File: config.mk
export PLATFORM = asap7
export DESIGN_NAME = mul_rs
export DESIGN_NICKNAME = d
export VERILOG_FILES = /design/src/rtl/mul_rs_pkg.sv /design/src/rtl/mul_rs_entry.sv /design/src/rtl/mul_rs.sv
export SDC_FILE = /design/constraint.sdc
export NUM_CORES = 1
export LEC_CHECK = 0
export ABC_AREA = 1
export BUFFER_PORTS_ARGS = -buffer_cell BUFx2_ASAP7_75t_R
export CAP_MARGIN = 20
export CORE_MARGIN = 1.5
export CORE_UTILIZATION = 55
export CORNER = WC
export CTS_BUF_LIST = BUFx8_ASAP7_75t_R
export DETAILED_ROUTE_END_ITERATION = 8
export PLACE_DENSITY_LB_ADDON = 0.05
export SLEW_MARGIN = 20
export SYNTH_ARGS = -nofsm -noshare
export SYNTH_HDL_FRONTEND = slang
export SYNTH_HIERARCHICAL = 1
export SYNTH_MINIMUM_KEEP_SIZE = 0
export SYNTH_SLANG_ARGS = --single-unit
File: constraint.sdc
# times in ps, capacitances in fF
create_clock -name clk -period 1450 [get_ports clk]
set_clock_uncertainty 15 [all_clocks]
set_input_delay 72.5 -clock clk [delete_from_list [all_inputs] [get_ports clk]]
set_output_delay 72.5 -clock clk [all_outputs]
set_load 2 [all_outputs]
File: src/rtl/mul_rs_pkg.sv
// mul_rs_pkg
// Shared constants for the multiply reservation station: multiplier state
// codes seen on fuState, tag width, the "no producer" tag, the station's
// base tag and the per-entry state encoding.
package mul_rs_pkg;

    localparam int                   MUL_TAG_W    = 4;
    localparam logic [MUL_TAG_W-1:0] NO_TAG       = '0;
    localparam logic [MUL_TAG_W-1:0] MUL_BASE_TAG = 4'd4;

    // Multiplier state codes shared with the functional unit.
    localparam logic [2:0] FU_IDLE   = 3'd0;
    localparam logic [2:0] FU_ANSWER = 3'd2;

    typedef enum logic [1:0] {
        ENT_FREE  = 2'd0,
        ENT_WAIT  = 2'd1,
        ENT_READY = 2'd2,
        ENT_EXEC  = 2'd3
    } ent_state_e;

endpackage

File: src/rtl/mul_rs_entry.sv
// rs_entry
// One reservation-station entry: lifecycle state, operand tags (Q) and
// values (V), CDB snoop while waiting, and same-cycle CDB bypass at dispatch.
//
// Ports:
//   clk, nRST                     clock, async active-low reset
//   alloc_i                       dispatch writes this entry (only honoured when FREE)
//   disp_qj_i/vj_i, disp_qk_i/vk_i  incoming operand tags and values
//   cdb_valid_i/tag_i/data_i      common data bus broadcast
//   issue_i                       READY entry is sent to the multiplier
//   release_i                     EXEC entry's result was granted onto the CDB
//   free_o, ready_o               state flags for the top-level encoders
//   vj_o, vk_o                    stored operand values
//
// state     | meaning
// ----------+--------------------------------------------------------
// ENT_FREE  | unallocated, available to dispatch
// ENT_WAIT  | allocated, at least one operand still has a producer tag
// ENT_READY | both operands present, waiting for the multiplier
// ENT_EXEC  | handed to the multiplier, waiting for the CDB grant
module rs_entry
    import mul_rs_pkg::*;
#(
    parameter int TAG_W = MUL_TAG_W
) (
    input  logic             clk,
    input  logic             nRST,
    input  logic             alloc_i,
    input  logic [TAG_W-1:0] disp_qj_i,
    input  logic [31:0]      disp_vj_i,
    input  logic [TAG_W-1:0] disp_qk_i,
    input  logic [31:0]      disp_vk_i,
    input  logic             cdb_valid_i,
    input  logic [TAG_W-1:0] cdb_tag_i,
    input  logic [31:0]      cdb_data_i,
    input  logic             issue_i,
    input  logic             release_i,
    output logic             free_o,
    output logic             ready_o,
    output logic [31:0]      vj_o,
    output logic [31:0]      vk_o
);

    localparam logic [TAG_W-1:0] NONE = TAG_W'(NO_TAG);

    ent_state_e       state_q;
    logic [TAG_W-1:0] qj_q, qj_d, qk_q, qk_d;
    logic [31:0]      vj_q, vj_d, vk_q, vk_d;
    logic             opnds_ok;

    // Next Q/V: dispatch capture with bypass, or snoop while waiting.
    // A zero tag never matches, so a broadcast on tag 0 cannot clobber values.
    always_comb begin
        qj_d = qj_q;
        vj_d = vj_q;
        qk_d = qk_q;
        vk_d = vk_q;
        if (state_q == ENT_FREE && alloc_i) begin
            qj_d = disp_qj_i;
            vj_d = disp_vj_i;
            qk_d = disp_qk_i;
            vk_d = disp_vk_i;
            if (cdb_valid_i && disp_qj_i != NONE && cdb_tag_i == disp_qj_i) begin
                qj_d = NONE;
                vj_d = cdb_data_i;
            end
            if (cdb_valid_i && disp_qk_i != NONE && cdb_tag_i == disp_qk_i) begin
                qk_d = NONE;
                vk_d = cdb_data_i;
            end
        end else if (state_q == ENT_WAIT && cdb_valid_i) begin
            if (qj_q != NONE && cdb_tag_i == qj_q) begin
                qj_d = NONE;
                vj_d = cdb_data_i;
            end
            if (qk_q != NONE && cdb_tag_i == qk_q) begin
                qk_d = NONE;
                vk_d = cdb_data_i;
            end
        end
    end

    assign opnds_ok = (qj_d == NONE) && (qk_d == NONE);

    always_ff @(posedge clk or negedge nRST) begin
        if (!nRST) begin
            state_q <= ENT_FREE;
            qj_q    <= '0;
            qk_q    <= '0;
            vj_q    <= '0;
            vk_q    <= '0;
        end else begin
            qj_q <= qj_d;
            qk_q <= qk_d;
            vj_q <= vj_d;
            vk_q <= vk_d;
            case (state_q)
                ENT_FREE:  if (alloc_i)   state_q <= opnds_ok ? ENT_READY : ENT_WAIT;
                ENT_WAIT:  if (opnds_ok)  state_q <= ENT_READY;
                ENT_READY: if (issue_i)   state_q <= ENT_EXEC;
                ENT_EXEC:  if (release_i) state_q <= ENT_FREE;
                default:                  state_q <= ENT_FREE;
            endcase
        end
    end

    assign free_o  = (state_q == ENT_FREE);
    assign ready_o = (state_q == ENT_READY);
    assign vj_o    = vj_q;
    assign vk_o    = vk_q;

endmodule

File: src/rtl/mul_rs.sv
// mul_rs
// Reservation station in front of the multiply unit. Holds ENTRIES pending
// multiplies, resolves operands from the CDB, issues one ready op at a time
// to the multiplier and forwards its answer to the CDB arbiter.
//
// Ports:
//   clk, nRST                          clock, async active-low reset
//   dispValid/dispQj/dispVj/dispQk/dispVk  dispatch request and operands
//   dispReady, dispTag                 a FREE entry exists / tag it will get
//   cdbValid/cdbTag/cdbData            CDB snoop
//   fuAvailable, fuState, fuResult     multiplier status and answer
//   fuInEN, fuData1, fuData2           start a multiply
//   fuResultAC                         answer accepted (grant seen)
//   cdbReq/cdbReqTag/cdbReqData        CDB slot request with the answer
//   cdbGrant                           arbiter grant
module mul_rs
    import mul_rs_pkg::*;
#(
    parameter int               ENTRIES  = 3,
    parameter int               TAG_W    = MUL_TAG_W,
    parameter logic [TAG_W-1:0] BASE_TAG = MUL_BASE_TAG
) (
    input  logic             clk,
    input  logic             nRST,
    input  logic             dispValid,
    output logic             dispReady,
    input  logic [TAG_W-1:0] dispQj,
    input  logic [31:0]      dispVj,
    input  logic [TAG_W-1:0] dispQk,
    input  logic [31:0]      dispVk,
    output logic [TAG_W-1:0] dispTag,
    input  logic             cdbValid,
    input  logic [TAG_W-1:0] cdbTag,
    input  logic [31:0]      cdbData,
    input  logic             fuAvailable,
    input  logic [2:0]       fuState,
    input  logic [31:0]      fuResult,
    output logic             fuInEN,
    output logic [31:0]      fuData1,
    output logic [31:0]      fuData2,
    output logic             fuResultAC,
    output logic             cdbReq,
    output logic [TAG_W-1:0] cdbReqTag,
    output logic [31:0]      cdbReqData,
    input  logic             cdbGrant
);

    localparam int IDX_W = (ENTRIES > 1) ? $clog2(ENTRIES) : 1;

    logic [ENTRIES-1:0] ent_free, ent_ready, ent_alloc, ent_issue, ent_rel;
    logic [31:0]        ent_vj [ENTRIES];
    logic [31:0]        ent_vk [ENTRIES];

    logic             free_any, ready_any;
    logic [IDX_W-1:0] free_idx, ready_idx;
    logic [31:0]      sel_vj, sel_vk;

    logic             exec_valid_q, exec_valid_d;
    logic [IDX_W-1:0] exec_idx_q, exec_idx_d;
    logic             disp_fire, grant_fire;

    // Lowest-index priority encoders; walking downward lets the lowest win.
    always_comb begin
        free_any  = 1'b0;
        free_idx  = '0;
        ready_any = 1'b0;
        ready_idx = '0;
        sel_vj    = '0;
        sel_vk    = '0;
        for (int i = ENTRIES - 1; i >= 0; i--) begin
            if (ent_free[i]) begin
                free_any = 1'b1;
                free_idx = IDX_W'(i);
            end
            if (ent_ready[i]) begin
                ready_any = 1'b1;
                ready_idx = IDX_W'(i);
                sel_vj    = ent_vj[i];
                sel_vk    = ent_vk[i];
            end
        end
    end

    // Free flags come from registered state, so an entry released by this
    // cycle's grant is not visible to dispatch until the next cycle.
    assign dispReady  = free_any;
    assign dispTag    = BASE_TAG + TAG_W'(free_idx);
    assign disp_fire  = dispValid && free_any;

    assign cdbReq     = exec_valid_q && (fuState == FU_ANSWER);
    assign grant_fire = cdbReq && cdbGrant;
    assign fuResultAC = grant_fire;
    assign cdbReqTag  = BASE_TAG + TAG_W'(exec_idx_q);
    assign cdbReqData = fuResult;

    // Issue allowed only if the EXEC slot is empty or is vacated this cycle.
    assign fuInEN  = fuAvailable && ready_any && (!exec_valid_q || grant_fire);
    assign fuData1 = sel_vj;
    assign fuData2 = sel_vk;

    always_comb begin
        exec_valid_d = exec_valid_q;
        exec_idx_d   = exec_idx_q;
        if (grant_fire) begin
            exec_valid_d = 1'b0;
        end
        if (fuInEN) begin
            exec_valid_d = 1'b1;
            exec_idx_d   = ready_idx;
        end
    end

    always_ff @(posedge clk or negedge nRST) begin
        if (!nRST) begin
            exec_valid_q <= 1'b0;
            exec_idx_q   <= '0;
        end else begin
            exec_valid_q <= exec_valid_d;
            exec_idx_q   <= exec_idx_d;
        end
    end

    for (genvar g = 0; g < ENTRIES; g++) begin : g_ent
        assign ent_alloc[g] = disp_fire  && (free_idx   == IDX_W'(g));
        assign ent_issue[g] = fuInEN     && (ready_idx  == IDX_W'(g));
        assign ent_rel[g]   = grant_fire && (exec_idx_q == IDX_W'(g));

        rs_entry #(
            .TAG_W(TAG_W)
        ) u_entry (
            .clk         (clk),
            .nRST        (nRST),
            .alloc_i     (ent_alloc[g]),
            .disp_qj_i   (dispQj),
            .disp_vj_i   (dispVj),
            .disp_qk_i   (dispQk),
            .disp_vk_i   (dispVk),
            .cdb_valid_i (cdbValid),
            .cdb_tag_i   (cdbTag),
            .cdb_data_i  (cdbData),
            .issue_i     (ent_issue[g]),
            .release_i   (ent_rel[g]),
            .free_o      (ent_free[g]),
            .ready_o     (ent_ready[g]),
            .vj_o        (ent_vj[g]),
            .vk_o        (ent_vk[g])
        );
    end

endmodule

# After elaboration in Yosys (flattened, before gate mapping)
# Index checks and enable logic that the tools add are counted.
# totals
reg_bits,225
out_inout_bits,108
# classes
n_addsub,2
eq_ne,36
muxes,78
reduce_logical,74
# ops
operator,n
$mux 32,26
$mux 4,20
$mux 2,21
$logic_and 1x1->1,33
$eq 4x4->1,8
$reduce_bool 4->1,8
$logic_not 4->1,6
$ne 2x1->1 const B,12
$pmux 2 s4,3
$reduce_bool 2->1,10
$eq 2x2->1 const B,9
$eq 2x1->1 const B,6
$logic_not 2->1,6
$reduce_and 2->1,6
$reduce_and 4->1,3
$add 3x2->4 const A,2
$mux 1,8
$eq 3x2->1 const B,1
$logic_not 1->1,1
$logic_or 1x1->1,1

# Longest topological paths before layout
# Gate-level depths: netlist of the first run.
# logic_depth
word_depth,13
ltp_mapped,15
mapped_depth_nobuf,13

# Cells and area by module
# Netlist of the first run, hierarchy kept.
# modules_own_cells
mod,n_inst,cells_per_inst,area_each_um2,seq_area_each_um2
rs_entry at g_ent[1].u_entry ...,2,545,72.288,28.052
rs_entry at g_ent[0].u_entry,1,542,72.740,28.052
mul_rs,1,231,25.267,1.137

# Worst setup path after synthesis of the first run
# Ideal clock, no wire load.
# synth_timing
path_kind,register to register
from,register g_ent[0].u_entry.state_q[0]
to,register g_ent[2].u_entry.vk_q[14]
arrival_ps,577.9
slack_ps,816.5
path_stages_with_launch,15
path_buffers,3
synth_period_minus_slack_ps,633.5
cell_sequence,DFFASRHQNx1 > AND2x2 > INVx1 > AND3x1 > AND2x2 > AND3x1 > BUFx4f > INVx4 > OAI21x1 > AND2x2 > BUFx6f > INVx2 > BUFx3 > AO21x1 > OAI22x1
# synth_via
elab_chain_len,7
word_cells_on_any_way,11
classes_between,1 x eq/ne; 3 x mux; 7 x reduce/logical
# synth_lines
item,line_no,text
from (decl),mul_rs_entry.sv:46,ent_state_e state_q;
from (signal assigned),mul_rs_entry.sv:98,ENT_FREE: if (alloc_i) state_q <= opnds_ok ? ENT_READY : ENT_WAIT;
$logic_not 2->1 *,mul_rs_entry.sv:107,assign free_o = (state_q == ENT_FREE);
net ent_free[0],mul_rs.sv:50,"logic [ENTRIES-1:0] ent_free, ent_ready, ent_alloc, ent_issue, ent_rel;"
$mux 2 or $mux 1 (tied branches),mul_rs.sv:71,if (ent_free[i]) begin
$eq 2x2->1 or $logic_and 1x1->1 (tied branches),"mul_rs.sv:124, mul_rs.sv:88",
$logic_and 1x1->1 *,mul_rs.sv:124,assign ent_alloc[g] = disp_fire && (free_idx == IDX_W'(g));
net ent_alloc[2],mul_rs.sv:50,
$logic_and 1x1->1 *,mul_rs_entry.sv:58,if (state_q == ENT_FREE && alloc_i) begin
$reduce_bool 2->1 (no line),--,
$reduce_and 2->1 (no line),--,
to (signal assigned),mul_rs_entry.sv:96,vk_q <= vk_d;
to (decl),mul_rs_entry.sv:48,"logic [31:0] vj_q, vj_d, vk_q, vk_d;"
# Mark *: on every way through the listed nets, which the timed path passes. The rest lies on a longest branch.
# A chain may end at the register's enable or synchronous reset.

# Worst setup path after layout of the first run
# layout_timing
from,register g_ent[0].u_entry.state_q[1]
to,output port fuData2[21]
# layout_via
elab_chain_len,2
# layout_lines
item,line_no,text
$eq 2x2->1,mul_rs_entry.sv:108,assign ready_o = (state_q == ENT_READY);
net ent_ready[0],mul_rs.sv:50,
$mux 32,mul_rs.sv:75,if (ent_ready[i]) begin
to (decl),mul_rs.sv:40,"output logic [31:0] fuData2,"
# The timed path passes the listed nets, and every way through them passes these cells.

==> results, run 1 <==
- The critical path crosses 9 cells after its start point.
- The critical path contains buffers and inverters numbering 5 combined.
- The critical path's slowest cell is DFFASRHQNx1_ASAP7_75t_R.
- The number of instances on the worst hold path is 4.
- The core area is about 440 sq um.
- Setup total negative slack on the finished layout was measured at 0 ps.
- After clock tree synthesis, the setup repair step added 0 buffers.
- The count of distinct cell types in the synthesized netlist is 39.
- The library cell occupying the most area in the post-synthesis netlist is DFFASRHQNx1_ASAP7_75t_R.
- The signal on the critical path passes through NOR2x1 -> BUFx2 -> NOR2x1 -> AND2x2 -> BUFx2 -> BUFx6f -> BUFx10 -> AO21x2 -> BUFx2.
- For this block, the via count after detailed routing is ~19000.
- The maximum single-stage delay on the critical path is 137 ps.
- The flow ran to the end, and the final reports show no timing, DRC or antenna violations.
- The layout filler cell count is 2478.
- The routed wire length on M4 is 762 microns.
- The cell area after placement is 257 sq um.
- The wire length of the first global-routing pass is 9850 microns.
- For the pin with the worst max-slew slack, the measured transition is roughly 260 ps.
- The final net count is 2532.
- The sum of M3 wire segment lengths after detailed routing is 3220 microns.
- The period utilization is between 60% and 70%.
- The launch point of the worst hold path is dispVj[0].
- Summed over all cells, the static leakage comes to 3.17 uW.
- After the first detailed-routing iteration, the DRC count stood at just over 400.
- The hold violation total from the final report is 0.
- The category of the most critical setup path is reg -> out.
- TritonCTS created 29 clock buffers.
- The count of unresolved DRC violations after routing is 0.
- The commonest cells after synthesis are INVx1_ASAP7_75t_R, NOR2x1_ASAP7_75t_R, DFFASRHQNx1_ASAP7_75t_R, OAI22x1_ASAP7_75t_R, AO21x1_ASAP7_75t_R.
- The endpoint arrival time on the critical path is 846 ps.
- The start point of the critical path is g_ent[0].u_entry/state_q[1]$_DFFE_PN0P_.
- During I/O placement, the number of pins put on the boundary was around 260.
- The number of optimization iterations in the first detailed-route pass is 4.
- The critical path capture point type is an output pin.
- The total wire length after detailed routing is 6550 microns.
- The flip-flop and latch count after synthesis is about 230.
- The mapped netlist covers 243 sq um.
- The highest ir drop seen on vdd is around 0.77 mV.
- Setup repair after global routing left no endpoint under its margin.
- Compared with the post-synthesis result, the final layout area differs by 16.1%.
- The root buffer cell is BUFx8_ASAP7_75t_R.
- The H-tree depth reported by CTS is 1.
- The port buffer count is 188.
- The via count of the first global-routing pass was 17176.
- The synthesized netlist cell count is 1863.
- The kind of launch point of the worst setup path is a flip-flop.
- The die covers 576 sq um.
- In this run the power density over the cells is 1680 nW/um^2.
- TritonCTS built the clock tree.
- For this configuration, the core starts out at a cell density of 55.7%.
- The die height is ~24 microns.
- Yosys attributes the largest share of cell area to DFFASRHQNx1_ASAP7_75t_R, OAI22x1_ASAP7_75t_R, NOR2x1_ASAP7_75t_R.
- The maximum fanout along the worst path is 31.
- In the final layout, the share of cells above drive strength 1 is between 20% and 30%.
- The pin count of the biggest net entering global routing is 87.
- The path class of the tightest hold or removal check is in -> reg.
- Headroom to the max-slew limit came out at about 18%.
- For the worst-skew pair, the clock arrives at the later sink with an insertion delay of between 100 and 150 ps.
- In this run the horizontal extent of the chip is roughly 24 microns.
- For this run, the register share of the synthesized area comes to a little over a third.
- The setup slack of the most critical reg-to-reg path is 559 ps.
- In this run the mean area of a mapped cell was around 0.13 sq um.
- The number of clock sinks is around 230.
- The average detailed-routed wire length per instance is 2.56 microns.
- The required time at the worst-slack endpoint is 1363 ps.
- The cell repeated most along the worst path is BUFx2_ASAP7_75t_R.
- The length in cells of the worst reg-to-reg path is 11.
- The most frequently used flop master after synthesis is DFFASRHQNx1_ASAP7_75t_R.
- The floorplan has between 70 and 80 rows.
- With fillers left out, the area of the finished cells amounts to between 200 and 300 sq um.
- The final setup violation count is 0.
- Clock-pin slew was measured on the worst setup and hold paths at 24 ps.
- The power after layout is 472 uW.
- The via density per instance is about 7.5.
- The origin of the critical flop-to-flop path is g_ent[0].u_entry/state_q[1]$_DFFE_PN0P_.
- Routability-driven placement finished with a final weighted congestion of between 0.5 and 0.6.
- Max-cap violations in this run came to 0.
- The remaining antenna violation count is 0.
- The number of antenna diodes is 0.
- The final critical-path required period is ~930 ps.
- Yosys instantiated no cell more often than INVx1_ASAP7_75t_R.
- The share of async-settable or async-resettable flops after synthesis is 100%.
- The routed length on M2 is 2360 microns.
- After global routing the overflow that remains totals 0.
- The worst hold slack is between 6 and 7 ps.
- The global routing usage summed across all routing layers is 13.3%.
- Among cell families on the critical path, the largest total delay comes from buffers and inverters.
- The Yosys warning count is 35.
- Of the post-synthesis cell area, the dominant cell type holds 35.2%.
- Timing would allow up to 1.07 GHz.
- The number of max-slew violations in the final report was 0.
- The deepest clock path buffer count is 3.
- The sum of net half-perimeters after detailed placement is between 4000 and 5000 microns.
==> final timing paths <==
| path | endpoint |
|---|---|
| max | fuData2[21] |
| min | g_ent[0].u_entry/vj_o[0]$_DFFE_PN0P_ |
| max reg2reg | g_ent[1].u_entry/vk_o[18]$_DFFE_PN0P_ |
| min reg2reg | g_ent[2].u_entry/vj_o[0]$_DFFE_PN0P_ |
| max in group asynchronous | g_ent[1].u_entry/qj_q[0]$_DFF_PN0_ |
| min in group asynchronous | g_ent[2].u_entry/vk_o[23]$_DFFE_PN0P_ |
==> flip-flops by register name (all words and copies together) (netlist names) <==
register / count
exec_idx_q: 2
g_ent.u_entry/vk_o: 96
g_ent.u_entry/qk_q: 12
g_ent.u_entry/state_q: 6
exec_valid_q: 1
g_ent.u_entry/vj_o: 96
g_ent.u_entry/qj_q: 12
==> final cells by class <==
class / instances / area, sq um / area share [%]
tie cells: 229 / 10.0 / 3.56
multi-input cells: 1099 / 124 / 44.1
clock buffers: 37 / 6.47 / 2.30
flip-flops and latches: 225 / 85.3 / 30.3
repair buffers: 424 / 33.5 / 11.9
well taps: 154 / 4.49 / 1.60
clock inverters: 15 / 0.729 / 0.259
inverters: 375 / 16.9 / 6.01
==> worst register-to-register path: cells and delay by family, from the launching register on <==
kind,cells,stage delay [ps]
compound gates,3,128
buf+inv,4,250
flops,1,140
simple gates,4,325
==> cells in the final DEF (no fill, tap or decap), types with 5 or more instances in the layout <==
cell type / instances
NOR2x2_ASAP7_75t_R: 8
OAI22x1_ASAP7_75t_R: 211
NAND2x1_ASAP7_75t_R: 72
DFFASRHQNx1_ASAP7_75t_R: 225
XOR2x2_ASAP7_75t_R: 33
INVx2_ASAP7_75t_R: 8
AO22x1_ASAP7_75t_R: 64
INVx3_ASAP7_75t_R: 7
AOI21x1_ASAP7_75t_R: 16
TIEHIx1_ASAP7_75t_R: 227
BUFx8_ASAP7_75t_R: 39
OR2x2_ASAP7_75t_R: 9
XNOR2x2_ASAP7_75t_R: 33
AND3x1_ASAP7_75t_R: 11
OAI21x1_ASAP7_75t_R: 23
BUFx2_ASAP7_75t_R: 400
NAND3x1_ASAP7_75t_R: 14
NOR2x1_ASAP7_75t_R: 254
NAND2x2_ASAP7_75t_R: 13
AO21x1_ASAP7_75t_R: 207
AOI22x1_ASAP7_75t_R: 31
NOR3x1_ASAP7_75t_R: 12
INVx1_ASAP7_75t_R: 370
AND2x2_ASAP7_75t_R: 14
OR5x1_ASAP7_75t_R: 6
BUFx6f_ASAP7_75t_R: 5
BUFx5_ASAP7_75t_R: 5
XNOR2x1_ASAP7_75t_R: 8
AO21x2_ASAP7_75t_R: 50
==> where the power goes <==
group	internal (uW)	switching, uW
clock network	68.8	54.4
registers	166	20.9
logic	72.2	86.6
==> layer usage <==
| metal | GRT usage (%) | part of all wire [%] | up-vias |
|---|---|---|---|
| M1 | - | - | 6840 |
| M2 | 31.7 | 36 | 10720 |
| M3 | 27.7 | 49 | 1405 |
| M4 | 2.79 | 12 | 207 |
| M5 | 2.37 | 3.0 | 22 |
| M6 | 0.221 | 0.17 | 0 |
| M7 | 0 | 0 | - |
==> cell families after synthesis <==
family | Yosys count | synth area share [%]
simple gates | 419 | 16.5
xor+xnor | 74 | 4.94
flops | 225 | 35.2
buf+inv | 534 | 13.6
other cells | 5 | 0.0902
compound gates | 606 | 29.7
==> through the flow <==
step	util [%]	worst slack (ps)	instances
finish	64.6	516	2558
global route	64.6	486	2558
CTS	63.9	505	2540
detailed placement	58.9	606	2291
global placement	58.9	613	2291
floorplan	-	816	2087
==> timing repair <==
item | CTS | global route
hold buffers | 197 | 6
endpoints found under the hold margin | 271 | 17
endpoints found under the setup margin | 0 | 0
Power figures use the tool's default switching activity.
==> run 2: changes to the inputs <==
Settings changed: ABC_AREA 1 to 0.
Clock period 1450 ps to 940 ps, I/O delays scaled along.
==> run 2 against run 1 <==
Final cell count shrank 5.7%. Hold slack lost 4.7 ps. Design area shrank 7.4%. Synthesized area shrank 8.5%. Utilization grew 1.4 points. Total power grew 90%. Clock-buffer cell count is the same. Worst setup slack lost 400 ps. Via count shrank 6.6%. Synthesized cell count shrank 6.4%. Highest routed layer unchanged. Wire length shrank 11%. Global-route usage shrank 0.49 points. Critical path type unchanged.
==> results, run 2 <==
- After synthesis, flip-flops and latches occupy 38.4% of the total area.
- The die footprint is 533 sq um.
- The maximum single-stage delay on the critical path is 130 ps.
- In this run the count of I/O pins placed on the die edge is 257.
- The most frequently used flop master after synthesis is DFFASRHQNx1_ASAP7_75t_R.
- The number of design-rule violations left by the first detailed-router iteration is slightly above 400.
- Cells fill 66.0% of the core in the end.
- The HPWL after detailed placement is 3710 microns.
- The adder-cell share of the synthesized area is 0%.
- The layout filler cell count is between 2000 and 2500.
- Dividing the detail-routed via count by the number of cells gives 7.43.
- By area the synthesized netlist is led by DFFASRHQNx1_ASAP7_75t_R, NAND2x1_ASAP7_75t_R, OA21x2_ASAP7_75t_R.
- The clock network accounts for about a fifth of the total power.
- The flip-flop and latch count after synthesis is about 230.
- The number of max-capacitance violations reported is 0.
- The worst hold slack is 2.05 ps.
- The number of clock sinks is around 230.
- The final critical-path required period is roughly 820 ps.
- The share of async-settable or async-resettable flops after synthesis is 100%.
- The mapped netlist covers 222 sq um.
- The average detailed-routed wire length per instance is 2.42 microns.
- The library cell occupying the most area in the post-synthesis netlist is DFFASRHQNx1_ASAP7_75t_R.
- The routed design has slightly below 6000 microns of wire.
- In the final layout, flip-flops and latches occupy 85.3 sq um.
- In this run the standard cell core region covers 395 sq um.
- Once detail routing completed, the nets flagged for antenna violations numbered 0.
- Along the worst path, the maximum fanout reaches 44.
- The final setup slack of the worst path is 118 ps.
- Synthesis produced a netlist whose cell count is 1743.
- The share of cells above drive strength 1 is 39.5%.
- The root buffer cell is BUFx8_ASAP7_75t_R.
- Setup repair after global routing left no endpoint under its margin.
- The hold violation total from the final report is 0.
- The critical path is of the reg -> out type.
- The count of distinct cell types in the synthesized netlist is 40.
- In the layout the commonest cells are BUFx2_ASAP7_75t_R, INVx1_ASAP7_75t_R, TIEHIx1_ASAP7_75t_R.
- The deepest clock path buffer count is 3.
- The routed length on M2 is 2000 microns.
- The initialized floorplan defines between 70 and 80 standard-cell rows.
- The Yosys warning count is 35.
- Summed over all nets, the switching power comes to between 300 and 400 uW.
- The endpoint arrival time on the critical path is 760 ps.
- For this design the ratio of total power to cell area is approximately 3400 nW/um^2.
- Hold repair after CTS inserted 176 buffers.
- The share of total power consumed by net switching is a little under two fifths.
- Of the total synthesized cell area, the portion taken by AND, OR, NAND and NOR gates is 15.6%.
- The run finished with clean final reports.
- The overall via count from detail_route is approximately 18000.
- Averaged over all synthesized cells, the footprint is roughly 0.13 sq um.
- The synthesized design devotes to its leading area cell type 38.4% of total area.
- In this design, the critical path's most frequently occurring cell is BUFx2_ASAP7_75t_R.
- VDD sags by at most 1.86 mV.
- Prior to clock tree synthesis, the placed netlist has a worst setup slack of 226 ps.
- For this design the static power due to leakage is 3.00 uW.
- The number of placed instances with taps included is 2170.
- The sum of negative setup slack is 0 ps.
- For this run, the number of standard cells in the final layout without fillers is 2412.
- The xor/xnor cell area share of the yosys netlist is 3.05%.
- The chip width is 23.1 microns.
- After clock tree synthesis, the setup repair step added 0 buffers.
- The routed wire length on M4 is 658 microns.
- Summed over all nets, wire length on M3 after detailed routing comes to 2950 microns.
- After layout, the worst path uses 87.4% of the clock period.
- At the pin with the least slew margin, the transition time is 247 ps.
- The via count of the first global-routing pass is 16035.
- The combinational family with the most area after synthesis is compound AO/OA/AOI/OAI gates.
- The share of the synthesized area in compound gates (AO/OA/AOI/OAI) is 30.5%.
- For the worst setup path, the data required time is 878 ps.
- Entering global routing, the biggest net connects between 80 and 90 pins.
- The clock tree from TritonCTS is built.
- The final net count is 2394.
- The wire length of the first global-routing pass is ~9000 microns.
- At the end of routability-driven placement, the weighted congestion stood at 0.569.
- The area added between synthesis and finish is 17.4%.
- Input and output buffers added on the ports amount to 188.
- The critical path capture point type is an output pin.
- CTS built an H-tree with a depth of 1.
- The fmax is 1.22 GHz.
- The internal power of the cells totals 564 uW.
- The worst hold path belongs to the class in -> reg.
- The relative slew slack is 22.8%.
- Across every metal layer, demand over resource in global routing totals 12.8%.
- Yosys instantiated no cell more often than INVx1_ASAP7_75t_R.
- Setup violations remaining at the end of the flow were counted as 0.
- The slowest stage of the critical path is the INVx3_ASAP7_75t_R cell.
- The number of max-slew violations in the final report is 0.
- For this run, the detailed router's first-pass iteration total came to 4.
- The kind of launch point of the worst setup path is a flip-flop.
- Summed over all layers, the global routing overflow is 0.
- The total clock buffers created by CTS is 30.
- The count of unresolved DRC violations after routing is 0.
- The combinational fraction of design power is between 40% and 50%.
- Ranked by instance count, the synthesized netlist is headed by INVx1_ASAP7_75t_R, DFFASRHQNx1_ASAP7_75t_R, NAND2x1_ASAP7_75t_R, OA21x2_ASAP7_75t_R, AO21x1_ASAP7_75t_R.
- The most common cell after layout, fill and taps aside is BUFx2_ASAP7_75t_R.
- Sequential cells account for about a third of the total power.
- The clock-pin slew on the worst setup and hold paths is 22 ps.
- The initial standard-cell utilization of the core is 56.2%.
- The die is 23.1 microns tall.
- The critical path goes through INVx1 -> AND2x2 -> INVx3 -> BUFx2 -> OA21x2 -> BUFx2.
- The number of antenna diodes in the final layout is 0.
- Summing all multi-input logic gate instances after layout gives 109 sq um.
- For the worst-skew pair, the clock arrives at the later sink with an insertion delay of 124 ps.
run 2: cell count changes in the layout (fill, tap and decap cells not counted), moves of 97 or more:
| cell | previous run | this run |
|---|---|---|
| AND2x2_ASAP7_75t_R | 14 | 111 |
| AO21x1_ASAP7_75t_R | 207 | 108 |
| NAND2x1_ASAP7_75t_R | 72 | 206 |
| NOR2x1_ASAP7_75t_R | 254 | 8 |
| OA211x2_ASAP7_75t_R | 0 | 103 |
| OA21x2_ASAP7_75t_R | 3 | 167 |
| OAI22x1_ASAP7_75t_R | 211 | 9 |
run 2: path summary, 6_finish.rpt:
check	to	cells after the start	startpoint	slack, ps
worst max-delay path	fuData2[13]	6	g_ent[0].u_entry/state_q[1]$_DFFE_PN0P_	118
worst min register to register	g_ent[1].u_entry/vj_o[10]$_DFFE_PN0P_	1	g_ent[1].u_entry/vj_o[10]$_DFFE_PN0P_	68
min in group asynchronous	g_ent[2].u_entry/vj_o[26]$_DFFE_PN0P_	4	nRST	6
worst min-delay path	g_ent[0].u_entry/vj_o[16]$_DFFE_PN0P_	5	dispVj[16]	2
max in group asynchronous	g_ent[0].u_entry/vj_o[15]$_DFFE_PN0P_	4	nRST	819
worst max register to register	g_ent[1].u_entry/vj_o[25]$_DFFE_PN0P_	10	g_ent[0].u_entry/state_q[1]$_DFFE_PN0P_	214
run 2: metal layers:
layer  share of wire (%)  track usage [%]  vias to the layer above
M4                    11             2.93                      227
M3                    50             27.1                     1219
M1                     -                -                     6473
M2                    34             29.1                     9998
M5                   4.1             3.08                       12
M6                 0.051           0.0923                        0
M7                     0                0                        -
run 2: critical path: cells and delay by family, from the launching register on:
family          cells  cell delay [ps]
compound gates      1               56
buf+inv             4              313
flops               1              127
simple gates        1              107
run 2: logic make-up (layout without fill, tap and decap cells):
group	after synthesis	after routing
simple gates	386	386
buf+inv	480	779
other cells	5	229
flops	225	225
xor+xnor	42	42
compound gates	605	605
run 2: per-stage QoR:
stage	total power (uW)	instance area [sq um]
after detailed placement	700	239
after global placement	698	239
after floorplan	612	232
after global routing	927	261
final	896	261
after CTS	895	259
run 2: layout make-up:
| class | count | area share, % |
|---|---|---|
| Timing Repair Buffer | 397 | 11.5 |
| Sequential cell | 225 | 32.7 |
| Multi-Input combinational cell | 1033 | 42.0 |
| Tie cell | 229 | 3.84 |
| Clock buffer | 37 | 2.48 |
| Tap cell | 146 | 1.63 |
| Inverter | 329 | 5.53 |
| Clock inverter | 16 | 0.280 |
run 2: power by group through the flow:
stage | sequential (uW) | combinational, uW | clock, uW
finish | 290 | 417 | 189
global route | 292 | 437 | 198
CTS | 289 | 417 | 189
detailed placement | 294 | 406 | 0
global placement | 293 | 405 | 0
floorplan | 288 | 325 | 0
==> run 3: changes to the inputs <==
Settings changed: RECOVER_POWER from default to 25.
==> run 3 against run 2 <==
The run now ends with slew limit unresolved. Design area down 0.13%. Clock-buffer cell count unchanged. Sequential share of layout area hardly changed. Wire length about the same. Worst setup slack lost 2.7 ps. Utilization is 0.089 points lower. First-iteration DRC count decreased by 1.7%. Final cell count unchanged. Flip-flop and latch count is the same. Fmax shrank 0.32%. Combinational power about the same. Hold slack better by 0.061 ps.
==> results, run 3 (synthesis results as in run 2) <==
- The layout filler cell count is 2260.
- The launch point of the worst hold path is dispVj[16].
- In the final layout, the share of cells above drive strength 1 is between 30% and 40%.
- The global routing usage summed across all routing layers is 12.8%.
- The total wire length after detailed routing is 5840 microns.
- The number of instances on the worst hold path is 5.
- The first global-routing pass estimated 8800 microns of wire.
- Detailed routing placed a total of 2940 microns of wire on M3.
- Power spread over the standard cell area amounts to between 3000 and 4000 nW/um^2.
- The number of max-capacitance violations reported is 0.
- The origin of the critical flop-to-flop path is g_ent[0].u_entry/state_q[1]$_DFFE_PN0P_.
- The remaining antenna violation count is 0.
- The initial standard-cell utilization of the core is 56.2%.
- Summed over all cells, the static leakage comes to approximately 3 uW.
- The clock period could shrink to 824 ps.
- In the layout the commonest cells are BUFx2_ASAP7_75t_R, INVx1_ASAP7_75t_R, TIEHIx1_ASAP7_75t_R.
- The length in cells of the worst reg-to-reg path is 10.
- The core area is around 400 sq um.
- Setup repair after global routing left no endpoint under its margin.
- The via density per instance is 7.44.
- Buffers added to address setup during post-CTS repair amount to 0.
- Data on the critical path is required at its endpoint by ~880 ps.
- The share of the core filled with cells in the final layout is about 66%.
- The insertion delay of the later-clocked pin in the worst-skew pair is 124 ps.
- The number of buffers inserted by hold repair at cts is 176.
- The die footprint is 533 sq um.
- The worst setup path is captured at an output pin.
- Clock tree synthesis inserted a total of 30 buffers.
- The capture endpoint of the worst hold path is g_ent[0].u_entry/vj_o[16]$_DFFE_PN0P_.
- Leaving out fill and tap cells, the most frequent cell in the layout is BUFx2_ASAP7_75t_R.
- The number of placement rows is 73.
- Dividing the detail-routed wire length by the instance count gives roughly 2.4 microns.
- The number of clock sinks is 225.
- The detailed router finished its first iteration with 396 violations.
- From left edge to right edge, the die measures 23.1 microns.
- The critical path is of the reg -> out type.
- The relative slew slack is -81.9%.
- TritonCTS built the clock tree.
- The port buffer count is 188.
- The final net count is 2394.
- The repair_antennas step left the layout with diodes totalling 0.
- The wire-length estimate of the detail-placed layout is 3710 microns.
- The terminus of the critical flop-to-flop path is g_ent[1].u_entry/vj_o[25]$_DFFE_PN0P_.
- The count of unresolved DRC violations after routing is 0.
- The highest ir drop seen on vdd is 1.86 mV.
- The clock-pin slew on the worst setup and hold paths is 22 ps.
- In this run the worst hold path is classified as in -> reg.
- Summed over all layers, the global routing overflow is 0.
- At the end of routability-driven placement, the weighted congestion stood at 0.569.
- The slew at the pin with the worst max-slew slack is approximately 580 ps.
- The footprint of the multi-input gates is 109 sq um.
- The maximum fanout along the worst path is 44.
- The hold violation total from the final report came to 0.
- The routed length on M2 is 2010 microns.
- In this run the clock root is driven by a BUFx8_ASAP7_75t_R.
- The via count of the first global-routing pass is between 15000 and 20000.
- For this run, the detailed router's first-pass iteration total came to 4.
- The final setup violation count is 0.
- The number of max-slew violations in the final report is 228.
- The number of placed instances with taps included is 2170.
- Across all layers, the routed design uses 17941 vias.
- Of the available clock period, the critical path in the final layout requires roughly 88%.
- The final reports fail on slew limit.
- The count of boundary I/O pins is 257.
- After routing, the total negative slack on setup checks comes to 0 ps.
- The endpoint arrival time on the critical path is roughly 760 ps.
- The pin count of the biggest net entering global routing is 81.
- The deepest clock path buffer count is 3.
- From synthesis to final layout, the design area changed by 17.2%.
- The die is 23.1 microns tall.
- Setup slack on the worst reg-to-reg path comes out at 214 ps.
- Summing all flip-flop and latch instances after layout gives 85.3 sq um.
- The flow ran to the end, but the final reports show violations.
- The finished layout holds roughly 2400 standard cells, fillers aside.
- The routed wire length on M4 is 648 microns.
- The fmax is 1.21 GHz.
- The H-tree depth reported by CTS is 1.
- The worst setup path is launched from a flip-flop.
==> run 3: cell count changes in the layout (fill, tap and decap cells not counted) <==
cell,change
BUFx2_ASAP7_75t_R,+4
BUFx6f_ASAP7_75t_R,-2
BUFx8_ASAP7_75t_R,-2
==> run 3: layer usage <==
metal,global-route usage [%],up-vias,share of wire (%)
M7,0,-,0
M6,0.0923,0,0.051
M5,3.08,12,4.2
M4,2.93,228,11
M3,27.1,1225,50
M2,29.1,10003,34
M1,-,6473,-
==> run 3: how the worst max path moves through the flow <==
| stage | cells past startpoint | slack [ps] | end | start |
|---|---|---|---|---|
| after detailed placement | 9 | 226 | g_ent[1].u_entry/vk_o[6]$_DFFE_PN0P_ | g_ent[0].u_entry/state_q[1]$_DFFE_PN0P_ |
| after floorplan | 11 | 378 | g_ent[2].u_entry/vk_o[14]$_DFFE_PN0P_ | g_ent[1].u_entry/state_q[1]$_DFFE_PN0P_ |
| after CTS | 6 | 127 | fuData2[14] | g_ent[0].u_entry/state_q[1]$_DFFE_PN0P_ |
| final | 6 | 116 | fuData2[13] | g_ent[0].u_entry/state_q[1]$_DFFE_PN0P_ |
| after global routing | 6 | 82 | fuData2[22] | g_ent[0].u_entry/state_q[1]$_DFFE_PN0P_ |
| after global placement | 9 | 235 | g_ent[1].u_entry/vk_o[15]$_DFFE_PN0P_ | g_ent[0].u_entry/state_q[1]$_DFFE_PN0P_ |
==> run 3: area by class of cell <==
cell class | instances | area share (%)
clock buffer | 37 | 2.49
clock inverter | 16 | 0.280
inverter | 329 | 5.54
multi-input combinational | 1033 | 42.0
sequential | 225 | 32.8
tap | 146 | 1.64
tie | 229 | 3.85
timing repair buffer | 397 | 11.4
==> run 3: worst max-delay path, stage by stage (launching register included) <==
cell and delay [ps]:
DFFASRHQNx1_ASAP7_75t_R 127, INVx1_ASAP7_75t_R 39, AND2x2_ASAP7_75t_R 109, INVx3_ASAP7_75t_R 131, BUFx2_ASAP7_75t_R 110, OA21x2_ASAP7_75t_R 56
BUFx2_ASAP7_75t_R 35
==> run 3: per-stage QoR <==
stage	hold WS, ps	setup WS (ps)	power, uW	cell area [sq um]
after floorplan	3.75	378	612	232
after global placement	64.4	235	698	239
after detailed placement	62.2	226	700	239
after CTS	0.0616	127	895	259
after global routing	0.193	81.7	927	260
final	2.11	116	896	260
==> run 3: where the power goes <==
group	switching [uW]	internal, uW
clock	82.8	106
combinational	216	199
sequential	30.8	259
